--- config.mk ---
export PLATFORM = asap7
export DESIGN_NAME = cc_alu_seq
export DESIGN_NICKNAME = d
export VERILOG_FILES = /design/src/rtl/cc_alu_seq.sv
export SDC_FILE = /design/constraint.sdc
export NUM_CORES = 1
export LEC_CHECK = 0
export BUFFER_PORTS_ARGS = -buffer_cell BUFx2_ASAP7_75t_R
export CORE_MARGIN = 2
export CORE_UTILIZATION = 45
export CORNER = TC
export CTS_CLUSTER_DIAMETER = 8
export DETAILED_ROUTE_END_ITERATION = 6
export PLACE_DENSITY = 0.73
export SYNTH_ARGS = -nofsm -noshare
export SYNTH_HDL_FRONTEND = slang
export SYNTH_SLANG_ARGS = --single-unit
--- constraint.sdc ---
# times in ps, capacitances in fF
create_clock -name CC_ALU_SEQ_CLOCK_50 -period 850 [get_ports CC_ALU_SEQ_CLOCK_50]
set_clock_uncertainty 20 [all_clocks]
set_input_delay 85 -clock CC_ALU_SEQ_CLOCK_50 [delete_from_list [all_inputs] [get_ports CC_ALU_SEQ_CLOCK_50]]
set_output_delay 85 -clock CC_ALU_SEQ_CLOCK_50 [all_outputs]
set_load 0.5 [all_outputs]
--- src/rtl/cc_alu_seq.sv ---
// cc_alu_seq: sequential ALU with single-cycle logic/arithmetic, bit-serial
// shifts, and iterative unsigned multiply/divide. Condition codes live in a
// registered flag set; outputs are active-low as on the original datapath.
//
// Handshake: start is a request that is taken (operands and opcode latched) on
// a rising edge only when the unit can accept -- idle with nothing pending,
// on the edge that completes a single-cycle op, or on the done edge of a
// multi-cycle op. A start seen at any other edge is dropped, not queued.
// done pulses for exactly one cycle on the edge the result registers.
`timescale 1ns/1ps
module cc_alu_seq #(
  parameter int DATAWIDTH_BUS           = 32,
  parameter int DATAWIDTH_ALU_SELECTION = 4,
  parameter int DATAWIDTH_SHAMT         = $clog2(DATAWIDTH_BUS)
) (
  input  logic                               CC_ALU_SEQ_CLOCK_50,
  input  logic                               CC_ALU_SEQ_RESET_InLow,
  input  logic                               CC_ALU_SEQ_start_InHigh,
  input  logic [DATAWIDTH_ALU_SELECTION-1:0] CC_ALU_SEQ_selection_InBUS,
  input  logic [DATAWIDTH_BUS-1:0]           CC_ALU_SEQ_dataA_InBUS,
  input  logic [DATAWIDTH_BUS-1:0]           CC_ALU_SEQ_dataB_InBUS,
  output logic                               CC_ALU_SEQ_busy_OutHigh,
  output logic                               CC_ALU_SEQ_done_OutHigh,
  output logic [DATAWIDTH_BUS-1:0]           CC_ALU_SEQ_data_OutBUS,
  output logic [DATAWIDTH_BUS-1:0]           CC_ALU_SEQ_Y_OutBUS,
  output logic                               CC_ALU_SEQ_overflow_OutLow,
  output logic                               CC_ALU_SEQ_carry_OutLow,
  output logic                               CC_ALU_SEQ_negative_OutLow,
  output logic                               CC_ALU_SEQ_zero_OutLow,
  output logic                               CC_ALU_SEQ_setcc_OutHigh
);
  localparam int W  = DATAWIDTH_BUS;
  localparam int SW = DATAWIDTH_ALU_SELECTION;
  localparam int CW = DATAWIDTH_SHAMT + 1;

  typedef logic [SW-1:0] op_t;
  localparam op_t OP_SUBCC  = SW'(0);
  localparam op_t OP_ORCC   = SW'(1);
  localparam op_t OP_NORCC  = SW'(2);
  localparam op_t OP_ADDCC  = SW'(3);
  localparam op_t OP_ANDCC  = SW'(4);
  localparam op_t OP_AND    = SW'(5);
  localparam op_t OP_OR     = SW'(6);
  localparam op_t OP_NOR    = SW'(7);
  localparam op_t OP_ADD    = SW'(8);
  localparam op_t OP_SLL    = SW'(9);
  localparam op_t OP_SRL    = SW'(10);
  localparam op_t OP_SRA    = SW'(11);
  localparam op_t OP_UMULCC = SW'(12);
  localparam op_t OP_UDIVCC = SW'(13);
  localparam op_t OP_XOR    = SW'(14);

  typedef enum logic [1:0] {ST_IDLE, ST_SHIFT, ST_MUL, ST_DIV} state_t;

  state_t        state_q, state_d;
  logic          pend_q, pend_d;      // an accepted op waits in IDLE for decode
  op_t           op_q, op_d;
  logic [W-1:0]  a_q, a_d, b_q, b_d;
  logic [W-1:0]  acc_q, acc_d;        // shift value / MUL low word / DIV quotient
  logic [W-1:0]  hi_q, hi_d;          // MUL high word / DIV partial remainder
  logic [CW-1:0] cnt_q, cnt_d;
  logic [W-1:0]  data_q, data_d, y_q, y_d;
  logic          n_q, n_d, z_q, z_d, c_q, c_d, v_q, v_d; // asserted-high inside
  logic          done_q, done_d, setcc_q, setcc_d;

  logic [DATAWIDTH_SHAMT-1:0] shamt;
  logic          is_shift, is_cc, can_accept;
  logic [W:0]    add_w, sub_w, mul_sum, div_sh, div_df;
  logic [W-1:0]  sc_res, shift_nx, mul_hi_nx, mul_lo_nx, div_rem_nx, div_quo_nx;
  logic          sc_c, sc_v, div_ge;

  assign shamt    = b_q[DATAWIDTH_SHAMT-1:0];
  assign is_shift = (op_q == OP_SLL) || (op_q == OP_SRL) || (op_q == OP_SRA);
  assign is_cc    = (op_q == OP_SUBCC) || (op_q == OP_ORCC) || (op_q == OP_NORCC) ||
                    (op_q == OP_ADDCC) || (op_q == OP_ANDCC);

  // Single-cycle result plus carry/overflow, from the latched operands
  always_comb begin
    add_w  = {1'b0, a_q} + {1'b0, b_q};
    sub_w  = {1'b0, a_q} - {1'b0, b_q};
    sc_res = a_q;
    sc_c   = 1'b0;
    sc_v   = 1'b0;
    case (op_q)
      OP_SUBCC: begin
        sc_res = sub_w[W-1:0];
        sc_c   = sub_w[W];  // borrow: A < B unsigned
        sc_v   = (a_q[W-1] != b_q[W-1]) && (sub_w[W-1] != a_q[W-1]);
      end
      OP_ADDCC: begin
        sc_res = add_w[W-1:0];
        sc_c   = add_w[W];
        sc_v   = (a_q[W-1] == b_q[W-1]) && (add_w[W-1] != a_q[W-1]);
      end
      OP_ORCC, OP_OR:   sc_res = a_q | b_q;
      OP_NORCC, OP_NOR: sc_res = ~(a_q | b_q);
      OP_ANDCC, OP_AND: sc_res = a_q & b_q;
      OP_ADD:           sc_res = add_w[W-1:0];
      OP_XOR:           sc_res = a_q ^ b_q;
      default:          sc_res = a_q;  // PASS A, and shifts by zero
    endcase
  end

  // One iteration each of the shifter, shift-add multiplier and restoring divider
  always_comb begin
    case (op_q)
      OP_SLL:  shift_nx = {acc_q[W-2:0], 1'b0};
      OP_SRA:  shift_nx = {acc_q[W-1], acc_q[W-1:1]};
      default: shift_nx = {1'b0, acc_q[W-1:1]};
    endcase
    mul_sum    = {1'b0, hi_q} + (acc_q[0] ? {1'b0, b_q} : {(W+1){1'b0}});
    mul_hi_nx  = mul_sum[W:1];
    mul_lo_nx  = {mul_sum[0], acc_q[W-1:1]};
    div_sh     = {hi_q, acc_q[W-1]};
    // Compare rather than test the borrow so divide-by-zero yields all-ones
    div_ge     = (div_sh >= {1'b0, b_q});
    div_df     = div_sh - {1'b0, b_q};
    div_rem_nx = div_ge ? div_df[W-1:0] : div_sh[W-1:0];
    div_quo_nx = {acc_q[W-2:0], div_ge};
  end

  // Control FSM: decode the pending op, iterate, complete, accept next request
  always_comb begin
    state_d = state_q;  pend_d = pend_q;  op_d = op_q;
    a_d = a_q;  b_d = b_q;  acc_d = acc_q;  hi_d = hi_q;  cnt_d = cnt_q;
    data_d = data_q;  y_d = y_q;
    n_d = n_q;  z_d = z_q;  c_d = c_q;  v_d = v_q;
    done_d = 1'b0;  setcc_d = 1'b0;  can_accept = 1'b0;
    case (state_q)
      ST_IDLE: begin
        if (!pend_q) begin
          can_accept = 1'b1;
        end else begin
          pend_d = 1'b0;
          if (is_shift && (shamt != '0)) begin
            state_d = ST_SHIFT;  cnt_d = CW'(shamt);  acc_d = a_q;
          end else if (op_q == OP_UMULCC) begin
            state_d = ST_MUL;  cnt_d = CW'(W);  acc_d = a_q;  hi_d = '0;
          end else if (op_q == OP_UDIVCC) begin
            state_d = ST_DIV;  cnt_d = CW'(W);  acc_d = a_q;  hi_d = '0;
          end else begin
            data_d = sc_res;  done_d = 1'b1;  can_accept = 1'b1;
            if (is_cc) begin
              n_d = sc_res[W-1];  z_d = (sc_res == '0);  c_d = sc_c;  v_d = sc_v;
              setcc_d = 1'b1;
            end
          end
        end
      end
      ST_SHIFT: begin
        acc_d = shift_nx;  cnt_d = cnt_q - CW'(1);
        if (cnt_q == CW'(1)) begin
          data_d = shift_nx;  done_d = 1'b1;  state_d = ST_IDLE;  can_accept = 1'b1;
        end
      end
      ST_MUL: begin
        acc_d = mul_lo_nx;  hi_d = mul_hi_nx;  cnt_d = cnt_q - CW'(1);
        if (cnt_q == CW'(1)) begin
          data_d = mul_lo_nx;  y_d = mul_hi_nx;
          n_d = mul_lo_nx[W-1];  z_d = (mul_lo_nx == '0);
          c_d = 1'b0;  v_d = (mul_hi_nx != '0);
          done_d = 1'b1;  setcc_d = 1'b1;  state_d = ST_IDLE;  can_accept = 1'b1;
        end
      end
      ST_DIV: begin
        acc_d = div_quo_nx;  hi_d = div_rem_nx;  cnt_d = cnt_q - CW'(1);
        if (cnt_q == CW'(1)) begin
          data_d = div_quo_nx;  y_d = div_rem_nx;
          n_d = div_quo_nx[W-1];  z_d = (div_quo_nx == '0);
          c_d = 1'b0;  v_d = (b_q == '0);
          done_d = 1'b1;  setcc_d = 1'b1;  state_d = ST_IDLE;  can_accept = 1'b1;
        end
      end
      default: state_d = ST_IDLE;
    endcase
    if (can_accept && CC_ALU_SEQ_start_InHigh) begin
      pend_d = 1'b1;
      op_d   = CC_ALU_SEQ_selection_InBUS;
      a_d    = CC_ALU_SEQ_dataA_InBUS;
      b_d    = CC_ALU_SEQ_dataB_InBUS;
    end
  end

  // State and datapath registers; reset aborts any operation in flight
  always_ff @(posedge CC_ALU_SEQ_CLOCK_50 or negedge CC_ALU_SEQ_RESET_InLow) begin
    if (!CC_ALU_SEQ_RESET_InLow) begin
      state_q <= ST_IDLE;  pend_q <= 1'b0;  op_q <= '0;
      a_q <= '0;  b_q <= '0;  acc_q <= '0;  hi_q <= '0;  cnt_q <= '0;
      data_q <= '0;  y_q <= '0;
      n_q <= 1'b0;  z_q <= 1'b0;  c_q <= 1'b0;  v_q <= 1'b0;
      done_q <= 1'b0;  setcc_q <= 1'b0;
    end else begin
      state_q <= state_d;  pend_q <= pend_d;  op_q <= op_d;
      a_q <= a_d;  b_q <= b_d;  acc_q <= acc_d;  hi_q <= hi_d;  cnt_q <= cnt_d;
      data_q <= data_d;  y_q <= y_d;
      n_q <= n_d;  z_q <= z_d;  c_q <= c_d;  v_q <= v_d;
      done_q <= done_d;  setcc_q <= setcc_d;
    end
  end

  assign CC_ALU_SEQ_busy_OutHigh    = (state_q != ST_IDLE);
  assign CC_ALU_SEQ_done_OutHigh    = done_q;
  assign CC_ALU_SEQ_setcc_OutHigh   = setcc_q;
  assign CC_ALU_SEQ_data_OutBUS     = data_q;
  assign CC_ALU_SEQ_Y_OutBUS        = y_q;
  assign CC_ALU_SEQ_negative_OutLow = ~n_q;
  assign CC_ALU_SEQ_zero_OutLow     = ~z_q;
  assign CC_ALU_SEQ_carry_OutLow    = ~c_q;
  assign CC_ALU_SEQ_overflow_OutLow = ~v_q;
endmodule

# Yosys cells after proc, flatten, opt, wreduce, memory -nomap -nowiden
# Cells that the tools add are included.
[totals] register_bits=211 inputBits=71 out_inout_bits=71 elab_cells=185
[classes] addsub=5 n_lt_le_gt_ge=1 n_eq_ne=34 n_mux=85 n_bitwise=8 n_reduce_logical=36
[ops] operator="2-to-1 mux 32 bit" n=19
[ops] operator="one-hot mux 32 bit (4 select lines)" n=2
[ops] operator="one-hot mux 32 bit (6 select lines)" n=1
[ops] operator="zero test 32 bit" n=4
[ops] operator="one-hot mux 32 bit (2 select lines)" n=2
[ops] operator="one-hot mux 32 bit (3 select lines)" n=1
[ops] operator="adder 32 x 32 -> 33 bit" n=2
[ops] operator="2-to-1 mux 1 bit" n=40
[ops] operator="greater-or-equal comparator 33 x 32 -> 1 bit" n=1
[ops] operator="subtractor 32 x 32 -> 33 bit" n=1
[ops] operator="bitwise AND 32 bit" n=1
[ops] operator="inverter 32 bit" n=1
[ops] operator="bitwise OR 32 bit" n=1
[ops] operator="nonzero test 32 bit" n=1
[ops] operator="subtractor 32 bit" n=1
[ops] operator="XOR 32 bit" n=1
[ops] operator="== test 4 bit (second input constant)" n=7
[ops] operator="2-to-1 mux 6 bit" n=4
[ops] operator="== test 4 x 3 -> 1 bit (second input constant)" n=4
[ops] operator="!= test 2 bit (second input constant)" n=8
[ops] operator="AND reduction 7 bit" n=2
[ops] operator="one-hot mux 1 bit (2 select lines)" n=6
[ops] operator="one-hot mux 6 bit (2 select lines)" n=1
[ops] operator="2-to-1 mux 2 bit" n=5
[ops] operator="27 further kinds" n=53

# Longest topological paths before layout
# Gate-level depths: netlist of run 1.
[depth] word_depth=11 ltp_mapped=20 depth_no_buf=16

# Least setup slack after synthesis of run 1
# Ideal clock, no wire load.
[synth_path] path_type="register -> register" startpoint="register acc_q[0]" endpoint="register v_q" setup_ps=8.4 arrival_ps=708.7 required_time_ps=821.6 setup_slack_ps=112.9 path_stages_with_launch=21 n_path_buf=6 period_less_slack_ps=737.1 path_cell_list="DFFASRHQNx1 > BUFx6f > BUFx6f > BUFx4f > BUFx3 > BUFx2 > BUFx2 > OR3x1 > FAx1 > INVx1 > AO21x1 > AO221x1 > AND2x2 > XNOR2x2 > OR5x1 > AO211x2 > OR5x1 > OR5x1 > OR5x1 > OA31x2 > OA33x2"
[synth_via] elab_chain_cells=5
[synth_rtl] item="from (decl)" line_no="59" rtl="logic [W-1:0] acc_q, acc_d;"
[synth_rtl] item="from (signal assigned)" line_no="188" rtl="a_q <= '0; b_q <= '0; acc_q <= '0; hi_q <= '0; cnt_q <= '0;"
[synth_rtl] item="from (signal assigned)" line_no="194" rtl="a_q <= a_d; b_q <= b_d; acc_q <= acc_d; hi_q <= hi_d; cnt_q <= cnt_d;"
[synth_rtl] item="2-to-1 mux 32 bit" line_no="111" rtl="mul_sum = {1'b0, hi_q} + (acc_q[0] ? {1'b0, b_q} : {(W+1){1'b0}});"
[synth_rtl] item="adder 32 x 32 -> 33 bit" line_no="111"
[synth_rtl] item="nonzero test 32 bit" line_no="161" rtl="c_d = 1'b0; v_d = (mul_hi_nx != '0);"
[synth_rtl] item="2-to-1 mux 1 bit" line_no="158" rtl="if (cnt_q == CW'(1)) begin"
[synth_rtl] item="one-hot mux 1 bit (3 select lines)" line_no="129" rtl="case (state_q)"
[synth_rtl] item="to (signal assigned)" line_no="190" rtl="n_q <= 1'b0; z_q <= 1'b0; c_q <= 1'b0; v_q <= 1'b0;"
[synth_rtl] item="to (signal assigned)" line_no="196" rtl="n_q <= n_d; z_q <= z_d; c_q <= c_d; v_q <= v_d;"
[synth_rtl] item="to (decl)" line_no="63" rtl="logic n_q, n_d, z_q, z_d, c_q, c_d, v_q, v_d;"
# No other way between the ends. The select of a mux whose other input is x is not followed.
# A chain may end at the register's enable or synchronous reset.

# Worst setup path in the final report of run 1
[layout_path] startpoint="register b_q[1]" endpoint="register y_q[11], in the netlist CC_ALU_SEQ_Y_OutBUS[11]"
[layout_via] elab_chain_cells=4 word_cells_on_any_way=8 cone_classes="add/sub: 2; order compare: 1; mux: 5"
[layout_rtl] item="from (decl)" line_no="58" rtl="logic [W-1:0] a_q, a_d, b_q, b_d;"
[layout_rtl] item="from (signal assigned)" line_no="188"
[layout_rtl] item="from (signal assigned)" line_no="194"
[layout_rtl] item="subtractor 32 bit, or another cell as far along" line_no="117" rtl="div_df = div_sh - {1'b0, b_q};"
[layout_rtl] item="2-to-1 mux 32 bit / adder 32 x 32 -> 33 bit (equally long branches)" line_no="118, 111"
[layout_rtl] item="2-to-1 mux 32 bit (on tied branches)" line_no="167, 158"
[layout_rtl] item="one-hot mux 32 bit (2 select lines) (*)" line_no="129"
[layout_rtl] item="to (signal assigned)" line_no="195" rtl="data_q <= data_d; y_q <= y_d;"
[layout_rtl] item="to (decl)" line_no="62" rtl="logic [W-1:0] data_q, data_d, y_q, y_d;"
# Mark *: on every way between the ends. The rest lies on a longest branch, timed or not. The select of a mux whose other input is x is not followed.

==> results of run 1 <==
## registers in the layout, indices dropped and copies added (netlist names), 2 cells and up
name	cells
hi_q	32
CC_ALU_SEQ_Y_OutBUS	32
b_q	32
op_q	4
state_q	2
CC_ALU_SEQ_data_OutBUS	32
acc_q	32
cnt_q	6
a_q	32
## worst min-delay path, cell delays in order
cell,delay (ps)
BUFx2,15
AND2x2,18
AO21x1,17
## Yosys cell counts, types with 39 or more instances
cell / n
AO21x1: 294
INVx1: 255
AND2x2: 247
DFFASRHQNx1: 211
BUFx2: 191
XNOR2x2: 186
OA21x2: 184
NAND2x1: 146
OA211x2: 117
OR3x1: 113
OR2x2: 99
AND3x1: 84
NOR2x1: 78
AOI21x1: 71
MAJx2: 71
OAI21x1: 56
AO32x1: 43
AO22x1: 39
OR4x1: 39
## cells by family after synthesis
kind of cell | after synthesis | share of synthesized area (%)
compound gates | 973 | 31.81
simple gates | 893 | 23.09
buf+inv | 495 | 8.626
xor+xnor | 235 | 10.77
flops | 211 | 22.75
fa+ha+maj | 76 | 2.940
other cells | 1 | 0.01244
## metal layers
metal  vias up  wire length [um]  share of wire, %
M1       10380                 -                 -
M2       16520              3507                34
M3        2515              5168                50
M4         242              1365                13
M5           2               294               2.8
M6           0                 1            0.0097
M7           -                 0                 0
## cell type report
class	instances	area, um2	area share, %
clock buffers	23	6.940	1.843
clock inverters	16	4.214	1.119
inverters	255	11.17	2.965
multi-input cells	2177	241.2	64.04
flip-flops and latches	211	79.99	21.24
well taps	256	7.465	1.982
tie cells	211	9.229	2.450
repair buffers	210	16.45	4.366
## per-stage QoR
step	utilization, %	cell area (um2)	instances	worst slack, ps	hold WS (ps)
after floorplan	-	360.8	3094	112.9	36.03
after global placement	47.40	363.7	3298	142.5	37.69
after detailed placement	47.44	364.0	3300	130.4	38.07
after CTS	49.07	376.6	3358	127.5	0.02053
after global routing	49.08	376.7	3359	99.51	1.894
final	49.08	376.7	3359	119.1	5.292
## final timing paths
path,startpoint,slack (ps),cells after the start,end
max in group asynchronous,CC_ALU_SEQ_RESET_InLow,621,5,cnt_q[1]$_DFFE_PN0P_
hold reg to reg,CC_ALU_SEQ_data_OutBUS[15]$_DFFE_PN0P_,37,1,CC_ALU_SEQ_data_OutBUS[15]$_DFFE_PN0P_
setup reg to reg,b_q[1]$_DFFE_PN0P_,119,15,CC_ALU_SEQ_Y_OutBUS[11]$_DFFE_PN0P_
min in group asynchronous,CC_ALU_SEQ_RESET_InLow,15,4,CC_ALU_SEQ_Y_OutBUS[27]$_DFFE_PN0P_
hold / removal,CC_ALU_SEQ_dataB_InBUS[6],5,3,b_q[6]$_DFFE_PN0P_
setup / recovery,b_q[1]$_DFFE_PN0P_,119,15,CC_ALU_SEQ_Y_OutBUS[11]$_DFFE_PN0P_
## cell usage in the layout (no fill, tap or decap), types with 20 or more instances in the layout
cell / count
OAI21x1: 56
BUFx3: 44
OA22x2: 34
AOI21x1: 71
DFFASRHQNx1: 211
BUFx2: 160
OA21x2: 184
AO21x1: 294
AND3x1: 84
MAJx2: 71
XNOR2x2: 186
AO32x1: 43
OR2x2: 99
BUFx16f: 20
AO222x2: 26
NOR2x1: 78
TIEHIx1: 211
AO221x1: 31
OR4x1: 39
AND2x2: 247
NAND2x1: 146
AO22x1: 39
OR3x1: 113
AND4x1: 37
INVx1: 254
XOR2x2: 37
OA211x2: 117
==> metrics.txt, run 1 <==
period utilisation layout=85.99%; main flop type after synthesis=DFFASRHQNx1; DIE AREA=1021 um2; I/O pin count=142; Hold Buf Count CTS=19; fillers=about 4.2k; Synth area leaders=DFFASRHQNx1, XNOR2x2, AO21x1; Vias=29.67k; All-Layer GR Usage=11.50%; Initial Util=a little under half; pin count of the biggest net entering global routing=87; Skew-Pair Late Insertion Delay=97 ps; CTS tree=built; dpl hpwl=7813 um; distinct cell type count after synthesis=50; routed length per instance=3.077 um; Finish-stage setup viols=0; mapped cell area=351.6 um2; global routing usage on M2=26.11%; Yosys top cell area share=between 20% and 30%; relative slew slack=-1.004%; syn_area_per_cell=0.1219 um2; nets@finish=3165; class of the most critical setup path=flip-flop to flip-flop; Clock Pin Slew Worst Setup and Hold Paths=15 ps; CP peak stage delay=103 ps; grt peak-use layer=M2; Worst-Margin Slew=323.2 ps; fmax=1368 MHz; ANT cells=0; Fin. Hold Viols=0; CP delay by family, top=compound AO/OA/AOI/OAI gates; worst endpoint required time=roughly 910 ps; share of layout cells above drive strength 1=41.77%; violated checks=max-slew violations; Antenna Violating Nets Remaining=0; HP Class=input port to flip-flop; RSZ-0062 raised after global routing=no; GPL Wtd Cong=0.6434; Port Buffer Count=141; cell taking the most area after synthesis=DFFASRHQNx1; area grow syn2layout=7.137%; GRT M4 Usage=between 3 and 4%; fraction of registers with async set/reset=100.0%; Post-Route WL=roughly 10000 um; Post-CTS Resized=0; routed vias/inst=8.832; #FFs+latches synth=roughly 210; row count=102; Worst Path Arrival=787 ps; Max clock buf depth=3; Iter 0 DRT Violations=about 860; M3 Use GR=24.23%; root buf cell=BUFx8; post-layout min period=730.9 ps; Crit Path Max Fanout=29; status=finished, violations left; sequential-to-total area share from yosys stat=22.75%; Final TNS setup=0 ps; CP endpoint kind=flip-flop; total grt overflow=0; drt first pass iters=4; first-pass GRT wire length=between 15000 and 20000 um; Max Cap Viol=0; DRC=0; CP Cell Sequence=INVx1 > FAx1 > INVx1 > FAx1 > MAJx2 > OA211x2 > OA21x2 > AO221x1 > AO21x1 > AO31x2 > OR2x2 > AND3x1 > XNOR2x2 > AND2x2 > OA31x2; clock sink count=211; Gate Count Post-Synth=slightly below 3k; Warnings, synthesis=1; CTS buffer count=23; Slowest-stage cell, CP=DFFASRHQNx1; vias in the first global route=24.89k; width of the die=between 30 and 40 um; core area=between 700 and 800 um2; Die Y=roughly 32 um; Buf/Inv on CP=2; H-tree levels=1; setup bufs post-CTS=0; Final Max Slew Viols=9; Critical Path Start Type=flip-flop
Power of run 1 is left out: the tool's default activity adds up to more than one toggle a clock period on the data nets, which glitch-free logic cannot reach.
==> run 2: changes to the inputs <==
Settings changed: PLACE_DENSITY 0.73 to 0.75.
Clock period 850 ps to 660 ps, I/O delays scaled along.
==> run 2 against run 1 <==
Against the previous run: the run ends with max-slew violations, negative setup slack unresolved; register-to-register slack got worse by 150 ps; first-iteration DRC count increased by 16%; critical path type unchanged; fmax increased by 5.2%; wire length increased by 2.0%; worst hold slack got worse by 0.41 ps; non-clock buffer count increased by 160; largest cell class unchanged; sequential cell count unchanged; critical path depth decreased by 2.
==> metrics.txt, run 2 (same netlist as run 1, synthesis figures left out) <==
CTS tree=built; Worst Path Arrival=762 ps (-25 ps); RSZ-0062 raised after global routing=no; status=finished, violations left; Skew-Pair Late Insertion Delay=103 ps (+6 ps); Clock Pin Slew Worst Setup and Hold Paths=15 ps (about the same); Antenna Violating Nets Remaining=0 (unchanged); Worst-Margin Slew=341.9 ps (+18.73 ps); most common cell after layout, fill and taps aside=AO21x1; vias in the first global route=25.91k (+4.1%); fmax=1439 MHz (+5.2%); setup bufs post-CTS=0 (unchanged); length of routed M3 wiring=5278 um (+2.1%); Setup WS pre-CTS=45.08 ps (-85.36 ps); total grt overflow=0 (unchanged); width of the die=31.95 um (unchanged); Finish-stage setup viols=1 (+1); root buf cell=BUFx8; clock sink count=211 (unchanged); Critical Path Start Type=flip-flop; Final Max Slew Viols=21 (+12); routed length per instance=2.992 um (-2.8%); CP endpoint kind=flip-flop; pin count of the biggest net entering global routing=95 (+9.2%); class of the most critical setup path=flip-flop to flip-flop; Iter 0 DRT Violations=994 (+16%); Port Buffer Count=141 (unchanged); R2R Setup Slk=-35 ps (-154 ps); final worst setup slack=-34.80 ps (-153.9 ps); Max Cap Viol=0 (unchanged); Slowest-stage cell, CP=DFFASRHQNx1; CTS buffer count=24 (+4.3%); All-Layer GR Usage=11.78% (+0.28 points); share of layout cells above drive strength 1=44.74% (+3.0 points); placed insts=3363 (+1.9%); nets@finish=3326 (+5.1%); routed vias/inst=8.624 (-2.4%); dpl hpwl=8033 um (+2.8%); Vias=30.39k (+2.4%); worst endpoint required time=727 ps (-179 ps); Crit Path Max Fanout=94 (+220%); most frequent cells in the layout=AO21x1, BUFx2, INVx1; first-pass GRT wire length=15450 um (+2.8%); Final TNS setup=-34.80 ps (-34.80 ps); Hold Buf Count CTS=116 (+97); CP peak stage delay=83 ps (-20 ps); ANT cells=0 (unchanged); violated checks=max-slew violations, negative setup slack; Initial Util=45.81% (unchanged); Layout Cells excl Fill=3524 (+4.9%); area grow syn2layout=10.92%; H-tree levels=1 (unchanged); DR WL M4=1551 um (+14%); relative slew slack=-6.857% (-5.9 points); DRC=0 (unchanged); DIE AREA=1021 um2 (unchanged); I/O pin count=142 (unchanged); WL M2=3425 um (-2.3%); core area=767.4 um2 (unchanged); GPL Wtd Cong=0.6557 (+1.9%); Fin. Hold Viols=0 (unchanged); Max clock buf depth=3 (unchanged); CP Cell Sequence=BUFx10 > NOR2x1 > XNOR2x2 > AND2x2 > AND2x2 > AND3x1 > AO221x1 > OR2x2 > XOR2x2 > OR5x1 > OR5x1 > OA31x2 > OA33x2; HP Class=input port to flip-flop; row count=102 (unchanged); post-layout min period=694.8 ps (-36.12 ps); Post-Route WL=10540 um (+2.0%); drt first pass iters=4 (unchanged); Die Y=31.95 um (unchanged); period utilisation layout=105.3% (+19 points)
-- run 2: layer usage --
metal  up-vias  track usage [%]  share of wire, %
M7           -                0                 0
M1       10710                -                 -
M3        2737            24.95                50
M4         240            3.547                15
M5           4            1.962               2.7
M6           0                0             0.038
M2       16700            26.49                32
-- run 2: layout make-up --
type,count,area (um2)
fill,4139,377.4
timing repair buffer,370,29.73
tie,211,9.229
multi-input combinational,2177,241.2
inverter,255,11.17
sequential,211,79.99
clock buffer,26,7.611
clock inverter,18,3.558
tap,256,7.465
-- run 2: per-stage QoR --
stage               instance area (um2)  util (%)  hold slack (ps)
floorplan                         361.6         -            24.84
global placement                  370.0     48.22            37.66
detailed placement                370.0     48.22            37.89
CTS                               389.8     50.79           0.2605
global route                      390.0     50.82           0.9772
finish                            390.0     50.82            4.886
-- run 2: path summary, 6_finish.rpt --
kind                                                       start                                    end  cells after the start
setup / recovery                            acc_q[0]$_DFFE_PN0P_                        v_q$_DFFE_PN0P_                     13
hold / removal                        CC_ALU_SEQ_dataB_InBUS[30]                    b_q[30]$_DFFE_PN0P_                      4
setup reg to reg                            acc_q[0]$_DFFE_PN0P_                        v_q$_DFFE_PN0P_                     13
hold reg to reg            CC_ALU_SEQ_data_OutBUS[3]$_DFFE_PN0P_  CC_ALU_SEQ_data_OutBUS[3]$_DFFE_PN0P_                      1
max in group asynchronous                 CC_ALU_SEQ_RESET_InLow                   hi_q[25]$_DFFE_PN0P_                      5
min in group asynchronous                 CC_ALU_SEQ_RESET_InLow                     b_q[5]$_DFFE_PN0P_                      5
-- run 2: critical path: cells and delay by family, from the launching register on --
kind / cells / cell delay, ps
xor+xnor: 2 / 74
simple gates: 7 / 252
flops: 1 / 83
buf+inv: 1 / 44
compound gates: 3 / 105
Power of run 2 is left out for the same reason.
